File: src/rtl/kbd_pkg.sv
// rtl/kbd_pkg.sv - shared types, sizes and column helpers for the key matrix scanner
package kbd_pkg;

    localparam int NUM_ROWS = 4;
    localparam int NUM_COLS = 4;

    typedef enum logic [1:0] {
        IDLE     = 2'd0,
        DEBOUNCE = 2'd1,
        HELD     = 2'd2
    } kbdState_e;

    typedef enum logic [1:0] {
        NONE  = 2'd0,
        KEY   = 2'd1,
        MULTI = 2'd2
    } frameRes_e;

    function automatic logic [2:0] countLow(input logic [NUM_COLS-1:0] cols);
        logic [2:0] n;
        n = '0;
        for (int i = 0; i < NUM_COLS; i++) begin
            if (!cols[i]) n = n + 3'd1;
        end
        return n;
    endfunction

    // Index of the lowest-numbered active (low) column; 0 when none are low.
    function automatic logic [1:0] lowestLow(input logic [NUM_COLS-1:0] cols);
        logic [1:0] idx;
        idx = '0;
        for (int i = NUM_COLS - 1; i >= 0; i--) begin
            if (!cols[i]) idx = 2'(i);
        end
        return idx;
    endfunction

endpackage

File: src/rtl/sync_2ff.sv
// rtl/sync_2ff.sv - two-flop synchronizer, resets to all-ones (idle pulled-up level)
module sync_2ff #(
    parameter int WIDTH = 1
) (
    input  logic             clk,
    input  logic             rst_n,
    input  logic [WIDTH-1:0] d,
    output logic [WIDTH-1:0] q
);

    logic [WIDTH-1:0] meta;

    always_ff @(posedge clk or negedge rst_n) begin
        if (!rst_n) begin
            meta <= '1;
            q    <= '1;
        end else begin
            meta <= d;
            q    <= meta;
        end
    end

endmodule

File: src/rtl/key_matrix_scanner.sv
// rtl/key_matrix_scanner.sv - 4x4 active-low matrix scan with frame-level debounce
module key_matrix_scanner
    import kbd_pkg::*;
#(
    parameter int SCAN_DIV        = 50000,
    parameter int DEBOUNCE_FRAMES = 4
) (
    input  logic                clk,
    input  logic                rst_n,
    input  logic [NUM_COLS-1:0] colIn,
    output logic [NUM_ROWS-1:0] rowOut,
    output logic [3:0]          keyCode,
    output logic                keyValid,
    output logic                keyHeld
);

    localparam int DIV_W = $clog2(SCAN_DIV);
    localparam int CNT_W = $clog2(DEBOUNCE_FRAMES + 1);
    localparam logic [DIV_W-1:0] DIV_LAST   = DIV_W'(SCAN_DIV - 1);
    localparam logic [CNT_W-1:0] CNT_TARGET = CNT_W'(DEBOUNCE_FRAMES);

    logic [NUM_COLS-1:0] colSync;

    sync_2ff #(.WIDTH(NUM_COLS)) uColSync (
        .clk   (clk),
        .rst_n (rst_n),
        .d     (colIn),
        .q     (colSync)
    );

    logic [DIV_W-1:0] divCnt;
    logic [1:0]       rowIdx;
    logic             sampleNow;
    logic             frameDone;

    assign sampleNow = (divCnt == DIV_LAST);
    assign frameDone = sampleNow && (rowIdx == 2'd3);
    assign rowOut    = ~(4'b0001 << rowIdx);

    always_ff @(posedge clk or negedge rst_n) begin
        if (!rst_n) begin
            divCnt <= '0;
            rowIdx <= '0;
        end else if (sampleNow) begin
            divCnt <= '0;
            rowIdx <= rowIdx + 2'd1;
        end else begin
            divCnt <= divCnt + DIV_W'(1);
        end
    end

    logic [1:0] keyCount;
    logic [3:0] firstCode;
    logic [2:0] rowLows;
    logic [1:0] rowFirstCol;
    logic [1:0] countNext;
    logic [3:0] firstNext;
    frameRes_e  frameKind;

    assign rowLows     = countLow(colSync);
    assign rowFirstCol = lowestLow(colSync);

    // Rows are visited in ascending order, so the first row with a hit holds the lowest code.
    always_comb begin
        countNext = keyCount;
        firstNext = firstCode;
        if (({1'b0, keyCount} + rowLows) >= 3'd2) countNext = 2'd2;
        else                                       countNext = keyCount + rowLows[1:0];
        if (keyCount == 2'd0 && rowLows != 3'd0) firstNext = {rowIdx, rowFirstCol};
    end

    always_comb begin
        frameKind = MULTI;
        if (countNext == 2'd0)      frameKind = NONE;
        else if (countNext == 2'd1) frameKind = KEY;
    end

    always_ff @(posedge clk or negedge rst_n) begin
        if (!rst_n) begin
            keyCount  <= '0;
            firstCode <= '0;
        end else if (frameDone) begin
            keyCount  <= '0;
            firstCode <= '0;
        end else if (sampleNow) begin
            keyCount  <= countNext;
            firstCode <= firstNext;
        end
    end

    kbdState_e        state, stateNext;
    logic [3:0]       cand, candNext;
    logic [CNT_W-1:0] stableCnt, stableNext;
    logic [CNT_W-1:0] relCnt, relNext;
    logic             acceptNow;

    always_ff @(posedge clk or negedge rst_n) begin
        if (!rst_n) begin
            state     <= IDLE;
            cand      <= '0;
            stableCnt <= '0;
            relCnt    <= '0;
            keyCode   <= '0;
            keyValid  <= 1'b0;
        end else begin
            state     <= stateNext;
            cand      <= candNext;
            stableCnt <= stableNext;
            relCnt    <= relNext;
            keyValid  <= acceptNow;
            if (acceptNow) keyCode <= candNext;
        end
    end

    always_comb begin
        stateNext  = state;
        candNext   = cand;
        stableNext = stableCnt;
        relNext    = relCnt;
        acceptNow  = 1'b0;
        if (frameDone) begin
            case (state)
                IDLE, DEBOUNCE: begin
                    if (frameKind == KEY) begin
                        candNext   = firstNext;
                        stableNext = (state == DEBOUNCE && firstNext == cand)
                                     ? stableCnt + CNT_W'(1) : CNT_W'(1);
                        if (stableNext == CNT_TARGET) begin
                            acceptNow = 1'b1;
                            stateNext = HELD;
                            relNext   = '0;
                        end else begin
                            stateNext = DEBOUNCE;
                        end
                    end else begin
                        stateNext  = IDLE;
                        stableNext = '0;
                    end
                end
                HELD: begin
                    if (frameKind == NONE) begin
                        relNext = relCnt + CNT_W'(1);
                        if (relNext == CNT_TARGET) begin
                            stateNext  = IDLE;
                            relNext    = '0;
                            stableNext = '0;
                        end
                    end else begin
                        relNext = '0;
                    end
                end
                default: stateNext = IDLE;
            endcase
        end
    end

    always_comb begin
        keyHeld = (state == HELD);
    end

endmodule

File: config.mk
export PLATFORM = asap7
export DESIGN_NAME = key_matrix_scanner
export DESIGN_NICKNAME = d
export VERILOG_FILES = /design/src/rtl/kbd_pkg.sv /design/src/rtl/sync_2ff.sv /design/src/rtl/key_matrix_scanner.sv
export SDC_FILE = /design/constraint.sdc
export NUM_CORES = 1
export LEC_CHECK = 0
export BUFFER_PORTS_ARGS = -buffer_cell BUFx2_ASAP7_75t_R
export CAP_MARGIN = 30
export CORE_ASPECT_RATIO = 0.8
export CORE_UTILIZATION = 55
export CORNER = BC
export DETAILED_ROUTE_END_ITERATION = 7
export GPL_ROUTABILITY_DRIVEN = 0
export PLACE_DENSITY = 0.81
export SLEW_MARGIN = 20
export SYNTH_ARGS = -nofsm -noshare
export SYNTH_HDL_FRONTEND = slang
export SYNTH_SLANG_ARGS = --single-unit
File: constraint.sdc
# times in ps, capacitances in fF
create_clock -name clk -period 240 [get_ports clk]
set_input_delay 36 -clock clk [delete_from_list [all_inputs] [get_ports clk]]
set_output_delay 36 -clock clk [all_outputs]
set_load 1 [all_outputs]
# == After elaboration in Yosys (flattened, before gate mapping) ==
# Cells that the tools add are included.
# classes
n_bitwise,1
n_reduce_logical,14
eq_ne,13
n_mux,39
n_shift,1
n_addsub,9
order_cmp,1
# ops
op,count
$mux 3,11
$mux 2,13
$mux 4,6
$add 16x1->16 const B,1
$eq 16x16->1 const B,1
$mux 16,1
$add 3x1->3 const B,5
$pmux 3 s2,2
$logic_not 2->1,4
$reduce_and 4->1,2
$eq 2x1->1 const B,3
$eq 3x3->1 const B,2
$mux 1,5
$eq 2x2->1 const B,2
$eq 4x4->1,1
$ne 2x1->1 const B,2
$ne 2x2->1 const B,2
$not 4->4,1
$pmux 2 s2,1
$reduce_bool 2->1,2
$shl 1x2->4 const A,1
$add 2x3->3,1
$ge 3x2->1 const B,1
$logic_and 1x1->1,3
5 further kinds,5
# word_totals
register_bits,49
output_inout_bits,10
input_bits,6

# == Longest topological paths before layout ==
# Gate-level depths: netlist of run 1.
# logic_depth
depth_word,18
ltp_mapped,11
mapped_depth_nobuf,8

# == Cells and area by module ==
# A second synthesis of run 1 with hierarchy kept.
# hier_totals
cells_unflattened,292
area_unflattened_um2,42.107
# by_module_without_submodules
module,seq_area_each_um2,area_each_um2,n_inst,cells_each
key_matrix_scanner,15.542,38.447,1,275
sync_2ff,3.033,3.660,1,17

# == Worst setup path after synthesis of run 1 ==
# No wires, ideal clock.
# synth_timing
kind,flip-flop to flip-flop
from,register divCnt[0]
to,register divCnt[15]
t_required_ps,225.4
t_arrival_ps,260.4
path_buffers,0
setup_slack_ps,-34.9
path_stages_with_launch,8
path_cell_list,DFFASRHQNx1 -> OR4x2 -> OR4x2 -> OR3x2 -> OR4x2 -> OR4x2 -> XNOR2x1 -> AND2x4
# synth_between
elab_chain_len,2
elab_cells_between_ends,3
# synth_lines
item,line_no,rtl
from (decl),key_matrix_scanner.sv:31,logic [DIV_W-1:0] divCnt;
from (signal assigned),key_matrix_scanner.sv:48,divCnt <= divCnt + DIV_W'(1);
$add 16x1->16 or $eq 16x16->1 (tied branches),"key_matrix_scanner.sv:48, key_matrix_scanner.sv:36",
$mux 16 (*),key_matrix_scanner.sv:44,end else if (sampleNow) begin
# Every way passes the cells marked *; elsewhere a longest branch is shown, timed or not.
# A chain may end at the register's enable or synchronous reset.

# == Worst setup path after layout of run 1 ==
# layout_timing
from,register divCnt[3]
to,register divCnt[15]
# Same word-level chain as after synthesis.

==> flow_summary.html, run 1 <==
<table>
<tr><th>Metric</th><th>Value</th></tr>
<tr><th colspan="2">STA</th></tr>
<tr><td>Setup WS post-layout</td><td>-5.439 ps</td></tr>
<tr><td>Max-slew violation total from the final report</td><td>0</td></tr>
<tr><td>Setup TNS</td><td>-7.670 ps</td></tr>
<tr><td>Clock period minus worst slack</td><td>245.4 ps</td></tr>
<tr><td>RSZ-0062 raised after global routing</td><td>true</td></tr>
<tr><td>Worst setup skew after layout</td><td>4.235 ps</td></tr>
<tr><td>Worst-Margin Slew</td><td>135.4 ps</td></tr>
<tr><td>Max Fclk</td><td>4074 MHz</td></tr>
<tr><td>Remaining max-slew budget at the tightest pin</td><td>57.69%</td></tr>
<tr><td>Number of setup violations in the final report</td><td>2</td></tr>
<tr><td>Portion of the clock cycle consumed by the worst path in the final layout</td><td>102.3%</td></tr>
<tr><td>Final Hold Violating Endpoints</td><td>0</td></tr>
<tr><th colspan="2">Route</th></tr>
<tr><td>Routed vias/inst</td><td>6.475</td></tr>
<tr><td>Wire length the detailed router placed on M2</td><td>236 microns</td></tr>
<tr><td>Amount of wire on M3 after detailed routing</td><td>323 microns</td></tr>
<tr><td>Post-route antenna net violation count</td><td>0</td></tr>
<tr><td>Detailed-route wire length per cell</td><td>1.545 microns</td></tr>
<tr><td>DRT Pass-1 Iters</td><td>4</td></tr>
<tr><td>Number of design rule violations left after detail routing</td><td>0</td></tr>
<tr><td>Detailed-route wire length</td><td>641 microns</td></tr>
<tr><td>Via count</td><td>2687</td></tr>
<tr><td>DRC marker count from the first detailed-route iteration</td><td>46</td></tr>
<tr><td>M4 routed wirelength</td><td>70 microns</td></tr>
<tr><th colspan="2">Critical path</th></tr>
<tr><td>Critical setup path kind</td><td>flop to flop</td></tr>
<tr><td>Crit. Startpoint</td><td>divCnt[3]$_DFF_PN0_</td></tr>
<tr><td>End point of the critical path</td><td>divCnt[15]$_DFF_PN0_</td></tr>
<tr><td>Endpoint of the worst register-to-register path</td><td>divCnt[15]$_DFF_PN0_</td></tr>
<tr><td>Count of cells along the worst register-to-register path</td><td>7</td></tr>
<tr><td>Required time of the critical path</td><td>269 ps</td></tr>
<tr><td>Worst endpoint data arrival time</td><td>274 ps</td></tr>
<tr><td>Reg-to-reg slack, setup</td><td>-5 ps</td></tr>
<tr><td>Cell at the slowest stage of the critical path</td><td>DFFASRHQNx1</td></tr>
<tr><td>Biggest fanout along the worst timing path</td><td>3</td></tr>
<tr><td>Worst r2r src</td><td>divCnt[3]$_DFF_PN0_</td></tr>
<tr><td>Cell-by-cell trace of the critical path</td><td>OR4x2 &gt; OR4x2 &gt; OR3x2 &gt; OR4x2 &gt; OR4x2 &gt; XNOR2x1 &gt; AND2x4</td></tr>
<tr><td>Category of the worst setup path launch point</td><td>flop</td></tr>
<tr><td>Library cell appearing most often on the critical path</td><td>OR4x2</td></tr>
<tr><td>Largest incremental delay on the critical path</td><td>49 ps</td></tr>
<tr><td>Logic depth of the worst path, buffers included</td><td>7</td></tr>
<tr><td>Worst path bufs/invs</td><td>0</td></tr>
<tr><td>Category of cells accounting for the largest share of critical-path delay</td><td>simple AND/OR/NAND/NOR gates</td></tr>
<tr><td>Critical path endpoint category</td><td>flop</td></tr>
<tr><th colspan="2">Cells and area</th></tr>
<tr><td>Fraction of layout cells with a size suffix above 1</td><td>33.52%</td></tr>
<tr><td>Most frequent cells in the layout</td><td>DFFASRHQNx1 (49), TIEHIx1 (49), INVx1 (35)</td></tr>
<tr><td>Area growth from synthesis to layout</td><td>25.20%</td></tr>
<tr><td>Number of antenna repair diodes</td><td>0</td></tr>
<tr><td>Filler cell count in the final layout</td><td>337</td></tr>
<tr><td>Final layout net count</td><td>366</td></tr>
<tr><th colspan="2">Run</th></tr>
<tr><td>Total of max-cap violations</td><td>0</td></tr>
<tr><th colspan="2">Floorplan</th></tr>
<tr><td>Standard-cell row count</td><td>27</td></tr>
<tr><td>Die area</td><td>106.6 sq um</td></tr>
<tr><td>Chip width</td><td>11.29 microns</td></tr>
<tr><td>Starting utilization of the core area</td><td>56.47%</td></tr>
<tr><td>Standard cell core area</td><td>67.32 sq um</td></tr>
<tr><td>Die boundary height</td><td>9.435 microns</td></tr>
<tr><td>I/O pin count</td><td>16</td></tr>
<tr><th colspan="2">Synth</th></tr>
<tr><td>Post-synthesis area per instance</td><td>0.1496 sq um</td></tr>
<tr><td>Leading post-synthesis cells by cell area</td><td>DFFASRHQNx1 (49%), INVx1 (4.0%), NAND2x1 (3.7%)</td></tr>
<tr><td>Most used DFF post-synth</td><td>DFFASRHQNx1</td></tr>
<tr><td>Number of unique standard cell types used by synthesis</td><td>35</td></tr>
<tr><td>Main combinational cell family by area after synthesis</td><td>simple AND/OR/NAND/NOR gates</td></tr>
<tr><td>Fraction of synthesized cell area taken by the top area cell type</td><td>48.87%</td></tr>
<tr><td>Proportion of synthesized chip area in sequential cells</td><td>48.87%</td></tr>
<tr><td>Area fraction in and, or, nand and nor cells after synthesis</td><td>24.66%</td></tr>
<tr><td>Compound-cell area share of the yosys netlist</td><td>14.27%</td></tr>
<tr><td>Cell count after synthesis</td><td>254</td></tr>
<tr><td>Most area-hungry cell type in the Yosys netlist</td><td>DFFASRHQNx1</td></tr>
<tr><td>Share of synthesized registers carrying an async set or reset</td><td>100.0%</td></tr>
<tr><td>Cell area after technology mapping</td><td>38.01 sq um</td></tr>
<tr><td>Adder and majority gate portion of the synthesized area</td><td>0.3452%</td></tr>
<tr><td>Number of warnings issued by yosys</td><td>1</td></tr>
<tr><td>Flip-flop and latch count after synthesis</td><td>49</td></tr>
<tr><td>Post-synthesis share of cell area spent on xor and xnor gates</td><td>5.562%</td></tr>
<tr><th colspan="2">Outcome</th></tr>
<tr><td>Status</td><td>complete, but fails checks</td></tr>
<tr><td>Violated checks</td><td>setup timing</td></tr>
<tr><th colspan="2">Placed design</th></tr>
<tr><td>HPWL after detailed placement</td><td>472.9 microns</td></tr>
<tr><td>Buffers on Ports</td><td>15</td></tr>
<tr><th colspan="2">Pwr</th></tr>
<tr><td>Sequential share of power</td><td>44.4%</td></tr>
<tr><td>Switch share</td><td>29.01%</td></tr>
<tr><td>Total power</td><td>0.4213 mW</td></tr>
<tr><td>Combinational Power Share</td><td>11.0%</td></tr>
<tr><td>Switching Power</td><td>0.1222 mW</td></tr>
<tr><td>Highest ir drop seen on vdd</td><td>3.921 mV</td></tr>
<tr><td>Power density of the placed cells</td><td>8852 nW/um^2</td></tr>
<tr><td>Lkg Pwr</td><td>26.72 nW</td></tr>
<tr><td>Clk network pwr share</td><td>44.6%</td></tr>
<tr><td>Cell-internal power</td><td>0.2990 mW</td></tr>
<tr><th colspan="2">Clock network</th></tr>
<tr><td>Clock Pin Slew Worst Setup and Hold Paths</td><td>31 ps</td></tr>
<tr><td>Number of buffers inserted during clock tree synthesis</td><td>5</td></tr>
<tr><td>Root Buffer</td><td>BUFx2</td></tr>
<tr><td>Number of clock sinks seen by CTS</td><td>49</td></tr>
<tr><td># H-tree levels</td><td>2</td></tr>
<tr><td>Clock latency on the worst-skew pair</td><td>41 ps</td></tr>
<tr><td>CTS tree</td><td>built</td></tr>
<tr><td>Longest Clk Path Bufs</td><td>2</td></tr>
<tr><th colspan="2">GRT</th></tr>
<tr><td>First-pass GRT wire length</td><td>1071 microns</td></tr>
<tr><td>GRT Residual Overflow</td><td>0</td></tr>
<tr><td>Maximum number of pins on one net before global-route repair</td><td>38</td></tr>
<tr><td>Via count of the first global-routing pass</td><td>2378</td></tr>
<tr><td>Total track usage</td><td>7.764%</td></tr>
<tr><th colspan="2">Worst hold path</th></tr>
<tr><td>Class of the tightest hold or removal check</td><td>input pin to asynchronous set/reset pin</td></tr>
</table>
-- layer usage --
| metal | GRT usage, % | up-vias | share of wire [%] |
|---|---|---|---|
| M3 | 15.35 | 190 | 50 |
| M4 | 2.459 | 15 | 11 |
| M2 | 18.47 | 1466 | 37 |
| M7 | 0 | - | 0 |
| M1 | - | 1016 | - |
| M6 | 0 | 0 | 0 |
| M5 | 1.687 | 0 | 1.6 |
-- power by group through the flow --
stage	Clock [mW]	Sequential [mW]	Combinational (mW)
global route	0.199	0.187	0.0487
finish	0.188	0.187	0.0463
detailed placement	0	0.193	0.0379
floorplan	0	0.194	0.0230
CTS	0.191	0.187	0.0411
global placement	0	0.193	0.0375
-- cells by family after synthesis --
family / count (synthesis)
DFF: 49
adders and majority gates: 1
other: 1
AOI/OAI and AO/OA: 47
xor gates and xnor gates: 13
buffers and inverters: 46
and+or+nand+nor: 97
-- worst reg2reg max path: cells and delay by family, from the launching register on --
family / cells / stage delay (ps)
xor+xnor: 1 / 12
flops: 1 / 49
simple gates: 6 / 172
-- worst min path at each step --
stage,from,endpoint,slack [ps],cells past startpoint
after floorplan,rst_n,uColSync.meta[0]$_DFF_PN1_,10,0
after global placement,uColSync.meta[3]$_DFF_PN1_,uColSync.q[3]$_DFF_PN1_,31,1
after detailed placement,uColSync.meta[1]$_DFF_PN1_,uColSync.q[1]$_DFF_PN1_,31,1
after CTS,colIn[0],uColSync.meta[0]$_DFF_PN1_,1,2
after global routing,colIn[2],uColSync.meta[2]$_DFF_PN1_,11,3
final,rst_n,divCnt[3]$_DFF_PN0_,8,1
-- cell type report --
type / count / area [sq um] / share of cell area, %
Multi-Input combinational cell: 158 / 17.39 / 36.55
Timing Repair Buffer: 62 / 5.424 / 11.40
Tie cell: 49 / 2.143 / 4.504
Tap cell: 54 / 1.575 / 3.309
Clock buffer: 8 / 0.9477 / 1.991
Inverter: 35 / 1.531 / 3.217
Sequential cell: 49 / 18.57 / 39.03
-- stage by stage --
stage          setup WS (ps)  hold slack [ps]  area [sq um]  cells  util, %
2_1_floorplan         -27.27            10.21         40.30    302        -
3_3_place_gp           2.834            31.06         44.73    387    66.45
3_5_place_dp          -1.805            31.26         44.73    387    66.45
4_1_cts               -4.698            1.476         46.47    404    69.03
5_1_grt               -8.845            11.27         47.59    415    70.70
6_report              -5.439            8.068         47.59    415    70.70
-- what timing repair did --
item	CTS	global route
setup buffers	5	6
endpoints found under the hold margin	4	4
hold buffers	4	4
cloned	0	1
pin swaps	3	4
resized for setup	1	2
endpoints found under the setup margin	7	8
-- sequential cells by signal (all words and copies together), names as in the netlist --
name,flops
uColSync.q,4
keyCode,4
firstCode,4
uColSync.meta,4
cand,4
state,2
stableCnt,3
divCnt,16
relCnt,3
keyValid,1
keyCount,2
rowIdx,2
-- synth_stat cells, types with 8 or more instances --
cell type and count:
INVx1 35, NOR2x1 15, AND3x1 12, NAND2x1 16
AND4x1 12, BUFx2 10, OR3x1 8, AO21x1 14
OAI21x1 12, DFFASRHQNx1 49
(Power assumes the default switching activity.)
==> run 2, diff against run 1 <==
- CORE_ASPECT_RATIO: 0.8 -> 1.5
==> run 2 against run 1 <==
  * The run still ends with setup timing unresolved
  * Sequential share of layout area about the same
  * Via count down 5.3%
  * Wire length decreased by 5.3%
  * Die area up 0.45%
  * Combinational power decreased by 6.3%
  * Sequential power is essentially flat
  * Hold slack worse by 5.3 ps
  * Critical path depth rose by 1
  * Core utilization is 0.079 points lower
  * Maximum frequency rose by 1.9%
==> flow_summary.html, run 2 (synthesis results as in run 1) <==
<table>
<tr><th>Metric</th><th>Value</th></tr>
<tr><th colspan="2">STA</th></tr>
<tr><td>Remaining max-slew budget at the tightest pin</td><td>59.20% (was 57.69%)</td></tr>
<tr><td>Setup WS post-layout</td><td>-0.8104 ps (was -5.439 ps)</td></tr>
<tr><td>Worst-Margin Slew</td><td>130.5 ps (was 135.4 ps)</td></tr>
<tr><td>Max Fclk</td><td>4153 MHz (was 4074 MHz)</td></tr>
<tr><td>Clock period minus worst slack</td><td>240.8 ps (was 245.4 ps)</td></tr>
<tr><td>Max-slew violation total from the final report</td><td>0 (unchanged)</td></tr>
<tr><td>Worst setup skew after layout</td><td>3.477 ps (was 4.235 ps)</td></tr>
<tr><td>RSZ-0062 raised after global routing</td><td>true (unchanged)</td></tr>
<tr><td>Final hold slack</td><td>2.725 ps (was 8.068 ps)</td></tr>
<tr><td>Final Hold Violating Endpoints</td><td>0 (unchanged)</td></tr>
<tr><td>Number of setup violations in the final report</td><td>3 (was 2)</td></tr>
<tr><td>Portion of the clock cycle consumed by the worst path in the final layout</td><td>100.3% (was 102.3%)</td></tr>
<tr><th colspan="2">Clock network</th></tr>
<tr><td># H-tree levels</td><td>2 (unchanged)</td></tr>
<tr><td>Clock latency on the worst-skew pair</td><td>41 ps (about the same)</td></tr>
<tr><td>Root Buffer</td><td>BUFx2 (unchanged)</td></tr>
<tr><td>Number of buffers inserted during clock tree synthesis</td><td>5 (unchanged)</td></tr>
<tr><td>CTS tree</td><td>built (unchanged)</td></tr>
<tr><td>Number of clock sinks seen by CTS</td><td>49 (unchanged)</td></tr>
<tr><td>Clock Pin Slew Worst Setup and Hold Paths</td><td>30 ps (was 31 ps)</td></tr>
<tr><td>Longest Clk Path Bufs</td><td>2 (unchanged)</td></tr>
<tr><th colspan="2">Floorplan</th></tr>
<tr><td>Standard-cell row count</td><td>37 (was 27)</td></tr>
<tr><td>Starting utilization of the core area</td><td>56.37% (was 56.47%)</td></tr>
<tr><td>Standard cell core area</td><td>67.43 sq um (was 67.32 sq um)</td></tr>
<tr><td>Chip width</td><td>8.787 microns (was 11.29 microns)</td></tr>
<tr><td>I/O pin count</td><td>16 (unchanged)</td></tr>
<tr><td>Die area</td><td>107.0 sq um (was 106.6 sq um)</td></tr>
<tr><td>Die boundary height</td><td>12.18 microns (was 9.435 microns)</td></tr>
<tr><th colspan="2">Placed design</th></tr>
<tr><td>Number of placed cells counting well taps</td><td>407 (was 387)</td></tr>
<tr><td>Buffers on Ports</td><td>15 (unchanged)</td></tr>
<tr><td>HPWL after detailed placement</td><td>460.5 microns (was 472.9 microns)</td></tr>
<tr><td>Worst setup slack after placement</td><td>2.500 ps (was -1.805 ps)</td></tr>
<tr><th colspan="2">Route</th></tr>
<tr><td>DRC marker count from the first detailed-route iteration</td><td>38 (was 46)</td></tr>
<tr><td>DRT Pass-1 Iters</td><td>2 (was 4)</td></tr>
<tr><td>Number of design rule violations left after detail routing</td><td>0 (unchanged)</td></tr>
<tr><td>Detailed-route wire length per cell</td><td>1.399 microns (was 1.545 microns)</td></tr>
<tr><td>Detailed-route wire length</td><td>607 microns (was 641 microns)</td></tr>
<tr><td>Via count</td><td>2544 (was 2687)</td></tr>
<tr><td>Post-route antenna net violation count</td><td>0 (unchanged)</td></tr>
<tr><td>Routed vias/inst</td><td>5.862 (was 6.475)</td></tr>
<tr><th colspan="2">Cells and area</th></tr>
<tr><td>Final layout net count</td><td>365 (was 366)</td></tr>
<tr><td>Post-layout instance count excluding filler cells</td><td>434 (was 415)</td></tr>
<tr><td>Area growth from synthesis to layout</td><td>25.28% (was 25.20%)</td></tr>
<tr><td>Largest register by flop count</td><td>divCnt (unchanged)</td></tr>
<tr><td>Core utilization of the finished layout</td><td>70.62% (was 70.70%)</td></tr>
<tr><td>Number of flip-flops in the largest register</td><td>16 (unchanged)</td></tr>
<tr><td>Fraction of layout cells with a size suffix above 1</td><td>33.06% (was 33.52%)</td></tr>
<tr><td>Number of antenna repair diodes</td><td>0 (unchanged)</td></tr>
<tr><td>Most frequent cells in the layout</td><td>DFFASRHQNx1 (49), TIEHIx1 (49), BUFx3 (36) (was DFFASRHQNx1 (49), TIEHIx1 (49), INVx1 (35))</td></tr>
<tr><th colspan="2">Critical path</th></tr>
<tr><td>Crit. Startpoint</td><td>uColSync.q[2]$_DFF_PN1_ (was divCnt[3]$_DFF_PN0_)</td></tr>
<tr><td>Biggest fanout along the worst timing path</td><td>10 (was 3)</td></tr>
<tr><td>Cell-by-cell trace of the critical path</td><td>OR4x1 &gt; BUFx6f &gt; AND4x1 &gt; OR4x1 &gt; OR5x1 &gt; BUFx6f &gt; OR4x1 &gt; NAND2x1 (was OR4x2 &gt; OR4x2 &gt; OR3x2 &gt; OR4x2 &gt; OR4x2 &gt; XNOR2x1 &gt; AND2x4)</td></tr>
<tr><td>Largest incremental delay on the critical path</td><td>47 ps (was 49 ps)</td></tr>
<tr><td>Cell at the slowest stage of the critical path</td><td>DFFASRHQNx1 (unchanged)</td></tr>
<tr><td>Worst endpoint data arrival time</td><td>269 ps (was 274 ps)</td></tr>
<tr><td>Category of the worst setup path launch point</td><td>flop (unchanged)</td></tr>
<tr><td>Critical setup path kind</td><td>flop to flop (unchanged)</td></tr>
<tr><td>Worst path bufs/invs</td><td>2 (was 0)</td></tr>
<tr><td>Critical path endpoint category</td><td>flop (unchanged)</td></tr>
<tr><td>Category of cells accounting for the largest share of critical-path delay</td><td>simple AND/OR/NAND/NOR gates (unchanged)</td></tr>
<tr><td>Required time of the critical path</td><td>268 ps (was 269 ps)</td></tr>
<tr><td>Library cell appearing most often on the critical path</td><td>OR4x1 (was OR4x2)</td></tr>
<tr><td>Worst r2r src</td><td>uColSync.q[2]$_DFF_PN1_ (was divCnt[3]$_DFF_PN0_)</td></tr>
<tr><th colspan="2">Pwr</th></tr>
<tr><td>Lkg Pwr</td><td>26.19 nW (was 26.72 nW)</td></tr>
<tr><td>Power density of the placed cells</td><td>7967 nW/um^2 (was 8852 nW/um^2)</td></tr>
<tr><td>Total power</td><td>0.3794 mW (was 0.4213 mW)</td></tr>
<tr><td>Highest ir drop seen on vdd</td><td>2.969 mV (was 3.921 mV)</td></tr>
<tr><th colspan="2">GRT</th></tr>
<tr><td>Total track usage</td><td>7.221% (was 7.764%)</td></tr>
<tr><td>First-pass GRT wire length</td><td>1018 microns (was 1071 microns)</td></tr>
<tr><td>GRT Residual Overflow</td><td>0 (unchanged)</td></tr>
<tr><td>Via count of the first global-routing pass</td><td>2439 (was 2378)</td></tr>
<tr><td>Maximum number of pins on one net before global-route repair</td><td>36 (was 38)</td></tr>
<tr><td>Most used routing layer in global routing</td><td>M3 (was M2)</td></tr>
<tr><td>M3 layer usage reported by global route</td><td>17.26% (was 15.35%)</td></tr>
<tr><td>Routing usage on M2</td><td>13.65% (was 18.47%)</td></tr>
<tr><td>M4 routing resource usage after global routing</td><td>1.692% (was 2.459%)</td></tr>
<tr><th colspan="2">Outcome</th></tr>
<tr><td>Violated checks</td><td>setup timing (unchanged)</td></tr>
<tr><td>Status</td><td>complete, but fails checks (unchanged)</td></tr>
<tr><th colspan="2">Worst hold path</th></tr>
<tr><td>Hold path startpoint</td><td>colIn[1]</td></tr>
<tr><td>Class of the tightest hold or removal check</td><td>input pin to flop (was input pin to asynchronous set/reset pin)</td></tr>
<tr><th colspan="2">Run</th></tr>
<tr><td>Total of max-cap violations</td><td>0 (unchanged)</td></tr>
</table>
==> run 2: changes by cell type in the layout (fill, tap and decap cells not counted), sizes merged <==
| cell | previous run | this run |
|---|---|---|
| INV | 35 | 36 |
| BUF | 70 | 68 |
==> run 2: metrics by stage <==
step	cell area (sq um)	setup TNS (ps)
after global routing	47.62	-19.48
final	47.62	-1.509
after detailed placement	45.20	0
after CTS	46.50	-0.2537
after global placement	45.20	0
after floorplan	40.30	-53.32
==> run 2: what timing repair did <==
item,in CTS,in global routing
endpoints found under the setup margin,6,8
pin swaps,2,5
hold endpoints to repair,4,2
gates resized for setup,1,3
hold buffers,4,2
setup buffers,3,8
gates cloned,0,2
==> run 2: path summary, 6_finish.rpt <==
path / depth (start not counted) / end / slack [ps]
min in group asynchronous: 1 / keyCount[0]$_DFFE_PN0P_ / 16
min: 2 / uColSync.meta[1]$_DFF_PN1_ / 3
min reg2reg: 1 / uColSync.q[0]$_DFF_PN1_ / 31
max: 8 / state[1]$_DFFE_PN0P_ / -0.8
max reg2reg: 8 / state[1]$_DFFE_PN0P_ / -0.8
max in group asynchronous: 2 / cand[2]$_DFF_PN0_ / 168
==> run 2: cell type report <==
type	instances	area [sq um]
timing repair buffer	61	5.190
clock inverter	1	0.07290
multi-input combinational	158	17.34
clock buffer	7	0.6124
sequential	49	18.57
tap	74	2.158
inverter	35	1.531
tie	49	2.143
fill	353	19.81
==> run 2: power breakdown <==
part           internal [mW]  switching (mW)  total, mW
logic                 0.0168          0.0266     0.0434
clock network         0.0549          0.0943      0.149
registers              0.186         0.00110      0.187
==> run 2: per-layer routing <==
| metal | vias to the layer above | wire length, microns | share of wire, % |
|---|---|---|---|
| M3 | 103 | 364 | 60 |
| M6 | 0 | 0 | 0 |
| M5 | 0 | 12 | 2.0 |
| M2 | 1419 | 199 | 33 |
| M7 | - | 0 | 0 |
| M4 | 10 | 31 | 5.1 |
| M1 | 1012 | - | - |
==> run 3, diff against run 2 <==
- MAX_ROUTING_LAYER: default -> M5
==> run 3 against run 2 <==
  * The flow still finishes with violations (setup timing)
  * Sequential power is essentially flat
  * Wire length rose by 1.2%
  * Power increased by 0.50%
  * Register-to-register slack about the same
  * Design area shrank 0.34%
  * Die area is the same
  * Combinational power grew 2%
  * Maximum frequency fell by 0.31%
  * Non-clock buffer count is 1 lower
  * First-iteration DRC count shrank 5.3%
  * Hold slack improved by 12 ps
  * Critical endpoint unchanged
==> flow_summary.html, run 3 (synthesis results as in run 1) <==
<table>
<tr><th>Metric</th><th>Value</th></tr>
<tr><th colspan="2">Outcome</th></tr>
<tr><td>Status</td><td>complete, but fails checks (unchanged)</td></tr>
<tr><td>Violated checks</td><td>setup timing (unchanged)</td></tr>
<tr><th colspan="2">Worst hold path</th></tr>
<tr><td>Class of the tightest hold or removal check</td><td>input pin to asynchronous set/reset pin (was input pin to flop)</td></tr>
<tr><th colspan="2">Route</th></tr>
<tr><td>Detailed-route wire length</td><td>614 microns (was 607 microns)</td></tr>
<tr><td>Amount of wire on M3 after detailed routing</td><td>374 microns (was 364 microns)</td></tr>
<tr><td>Via count</td><td>2525 (was 2544)</td></tr>
<tr><td>DRC marker count from the first detailed-route iteration</td><td>36 (was 38)</td></tr>
<tr><td>Number of design rule violations left after detail routing</td><td>0 (unchanged)</td></tr>
<tr><td>M4 routed wirelength</td><td>39 microns (was 31 microns)</td></tr>
<tr><td>Routed vias/inst</td><td>5.831 (was 5.862)</td></tr>
<tr><td>Wire length the detailed router placed on M2</td><td>191 microns (was 199 microns)</td></tr>
<tr><td>DRT Pass-1 Iters</td><td>2 (unchanged)</td></tr>
<tr><td>Detailed-route wire length per cell</td><td>1.418 microns (was 1.399 microns)</td></tr>
<tr><td>Post-route antenna net violation count</td><td>0 (unchanged)</td></tr>
<tr><th colspan="2">Cells and area</th></tr>
<tr><td>Most frequent cells in the layout</td><td>DFFASRHQNx1 (49), TIEHIx1 (49), INVx1 (34) (was DFFASRHQNx1 (49), TIEHIx1 (49), BUFx3 (36))</td></tr>
<tr><td>Post-layout instance count excluding filler cells</td><td>433 (was 434)</td></tr>
<tr><td>Area growth from synthesis to layout</td><td>24.86% (was 25.28%)</td></tr>
<tr><td>Fraction of layout cells with a size suffix above 1</td><td>33.15% (was 33.06%)</td></tr>
<tr><td>Number of antenna repair diodes</td><td>0 (unchanged)</td></tr>
<tr><td>Filler cell count in the final layout</td><td>365 (was 353)</td></tr>
<tr><td>Number of flip-flops in the largest register</td><td>16 (unchanged)</td></tr>
<tr><td>Total non-filler cell area in the finished layout</td><td>47.46 sq um (was 47.62 sq um)</td></tr>
<tr><td>Final layout net count</td><td>364 (was 365)</td></tr>
<tr><td>Largest register by flop count</td><td>divCnt (unchanged)</td></tr>
<tr><td>Core utilization of the finished layout</td><td>70.38% (was 70.62%)</td></tr>
<tr><th colspan="2">Placed design</th></tr>
<tr><td>Buffers on Ports</td><td>15 (unchanged)</td></tr>
<tr><td>Number of placed cells counting well taps</td><td>407 (unchanged)</td></tr>
<tr><td>Area of placed instances</td><td>45.20 sq um (unchanged)</td></tr>
<tr><td>HPWL after detailed placement</td><td>474.7 microns (was 460.5 microns)</td></tr>
<tr><th colspan="2">Critical path</th></tr>
<tr><td>Crit. Startpoint</td><td>uColSync.q[3]$_DFF_PN1_ (was uColSync.q[2]$_DFF_PN1_)</td></tr>
<tr><td>Worst r2r src</td><td>uColSync.q[3]$_DFF_PN1_ (was uColSync.q[2]$_DFF_PN1_)</td></tr>
<tr><td>Required time of the critical path</td><td>269 ps (was 268 ps)</td></tr>
<tr><td>Worst endpoint data arrival time</td><td>270 ps (was 269 ps)</td></tr>
<tr><td>Reg-to-reg slack, setup</td><td>-2 ps (was -0.8 ps)</td></tr>
<tr><td>Category of the worst setup path launch point</td><td>flop (unchanged)</td></tr>
<tr><td>Count of cells along the worst register-to-register path</td><td>8 (unchanged)</td></tr>
<tr><td>Biggest fanout along the worst timing path</td><td>10 (unchanged)</td></tr>
<tr><td>Critical path endpoint category</td><td>flop (unchanged)</td></tr>
<tr><td>Critical setup path kind</td><td>flop to flop (unchanged)</td></tr>
<tr><td>Endpoint of the worst register-to-register path</td><td>state[1]$_DFFE_PN0P_ (unchanged)</td></tr>
<tr><th colspan="2">STA</th></tr>
<tr><td>Setup TNS</td><td>-2.398 ps (was -1.509 ps)</td></tr>
<tr><td>Max-slew violation total from the final report</td><td>0 (unchanged)</td></tr>
<tr><td>Clock period minus worst slack</td><td>241.6 ps (was 240.8 ps)</td></tr>
<tr><td>RSZ-0062 raised after global routing</td><td>true (unchanged)</td></tr>
<tr><td>Setup WS post-layout</td><td>-1.569 ps (was -0.8104 ps)</td></tr>
<tr><td>Portion of the clock cycle consumed by the worst path in the final layout</td><td>100.7% (was 100.3%)</td></tr>
<tr><td>Final Hold Violating Endpoints</td><td>0 (unchanged)</td></tr>
<tr><td>Max Fclk</td><td>4140 MHz (was 4153 MHz)</td></tr>
<tr><td>Number of setup violations in the final report</td><td>2 (was 3)</td></tr>
<tr><td>Worst setup skew after layout</td><td>3.936 ps (was 3.477 ps)</td></tr>
<tr><td>Remaining max-slew budget at the tightest pin</td><td>60.83% (was 59.20%)</td></tr>
<tr><td>Worst-Margin Slew</td><td>125.3 ps (was 130.5 ps)</td></tr>
<tr><th colspan="2">GRT</th></tr>
<tr><td>Total track usage</td><td>9.729% (was 7.221%)</td></tr>
<tr><td>GRT Residual Overflow</td><td>0 (unchanged)</td></tr>
<tr><td>Maximum number of pins on one net before global-route repair</td><td>36 (unchanged)</td></tr>
<tr><td>Via count of the first global-routing pass</td><td>2444 (was 2439)</td></tr>
<tr><td>First-pass GRT wire length</td><td>1042 microns (was 1018 microns)</td></tr>
<tr><th colspan="2">Clock network</th></tr>
<tr><td>Number of clock sinks seen by CTS</td><td>49 (unchanged)</td></tr>
<tr><td>CTS tree</td><td>built (unchanged)</td></tr>
<tr><td>Clock latency on the worst-skew pair</td><td>41 ps (about the same)</td></tr>
<tr><td>Longest Clk Path Bufs</td><td>2 (unchanged)</td></tr>
<tr><td># H-tree levels</td><td>2 (unchanged)</td></tr>
<tr><td>Number of buffers inserted during clock tree synthesis</td><td>5 (unchanged)</td></tr>
<tr><td>Clock Pin Slew Worst Setup and Hold Paths</td><td>30 ps (about the same)</td></tr>
<tr><td>Root Buffer</td><td>BUFx2 (unchanged)</td></tr>
<tr><th colspan="2">Floorplan</th></tr>
<tr><td>Standard-cell row count</td><td>37 (unchanged)</td></tr>
<tr><td>I/O pin count</td><td>16 (unchanged)</td></tr>
<tr><td>Starting utilization of the core area</td><td>56.37% (unchanged)</td></tr>
<tr><td>Standard cell core area</td><td>67.43 sq um (unchanged)</td></tr>
<tr><td>Die boundary height</td><td>12.18 microns (unchanged)</td></tr>
<tr><td>Die area</td><td>107.0 sq um (unchanged)</td></tr>
<tr><td>Chip width</td><td>8.787 microns (unchanged)</td></tr>
<tr><th colspan="2">Run</th></tr>
<tr><td>Total of max-cap violations</td><td>0 (unchanged)</td></tr>
<tr><th colspan="2">Pwr</th></tr>
<tr><td>Lkg Pwr</td><td>25.70 nW (was 26.19 nW)</td></tr>
<tr><td>Highest ir drop seen on vdd</td><td>2.921 mV (was 2.969 mV)</td></tr>
<tr><td>Power density of the placed cells</td><td>8034 nW/um^2 (was 7967 nW/um^2)</td></tr>
</table>
==> run 3: final cells by class <==
| cell class | instances | area [sq um] | area share [%] |
|---|---|---|---|
| well taps | 74 | 2.158 | 4.547 |
| clock buffers | 7 | 0.6124 | 1.290 |
| tie cells | 49 | 2.143 | 4.516 |
| flip-flops and latches | 49 | 18.57 | 39.14 |
| multi-input cells | 158 | 17.28 | 36.41 |
| repair buffers | 60 | 5.074 | 10.69 |
| clock inverters | 1 | 0.07290 | 0.1536 |
| inverters | 35 | 1.545 | 3.257 |
==> run 3: layer usage <==
layer | vias to the layer above | global-route usage (%) | share of wire, %
M1 | 1011 | - | -
M2 | 1408 | 13.88 | 31
M3 | 95 | 18.19 | 61
M4 | 11 | 1.769 | 6.4
M5 | 0 | 1.812 | 1.5
M6 | 0 | - | 0
M7 | - | - | 0
==> run 3: how the worst max path moves through the flow <==
stage / end / slack [ps] / cells after the start
floorplan: divCnt[15]$_DFF_PN0_ / -27 / 7
global placement: state[1]$_DFFE_PN0P_ / 5 / 9
detailed placement: state[1]$_DFFE_PN0P_ / 0.4 / 9
CTS: state[1]$_DFFE_PN0P_ / -2 / 8
global route: state[1]$_DFFE_PN0P_ / -5 / 8
finish: state[1]$_DFFE_PN0P_ / -2 / 8
==> run 3: power breakdown <==
group / switching (mW) / internal [mW]
clock: 0.0952 / 0.0550
combinational: 0.0269 / 0.0174
sequential: 0.00114 / 0.186
==> run 3: worst max-delay path, stage by stage, from the launching register on <==
cell         delay [ps]
DFFASRHQNx1          47
OR4x1                31
BUFx6f               16
AND4x1               15
OR4x1                29
OR5x1                37
BUFx6f               18
OR4x1                24
NAND2x1               9
==> run 3: stage by stage <==
step	worst slack (ps)	total power [mW]	hold WS, ps
after floorplan	-27.27	0.2171	10.21
after global placement	4.582	0.2301	30.88
after detailed placement	0.4413	0.2306	31.26
after CTS	-1.992	0.3788	1.686
after global routing	-5.413	0.3968	11.58
final	-1.569	0.3813	15.07
==> run 3: repair_timing <==
item                                    CTS  global route
hold buffers                              4             4
endpoints found under the setup margin    5            10
hold endpoints to repair                  4             4
gates cloned                              0             1
setup buffers                             2             7
resized for setup                         1             2
pin swaps                                 1             6
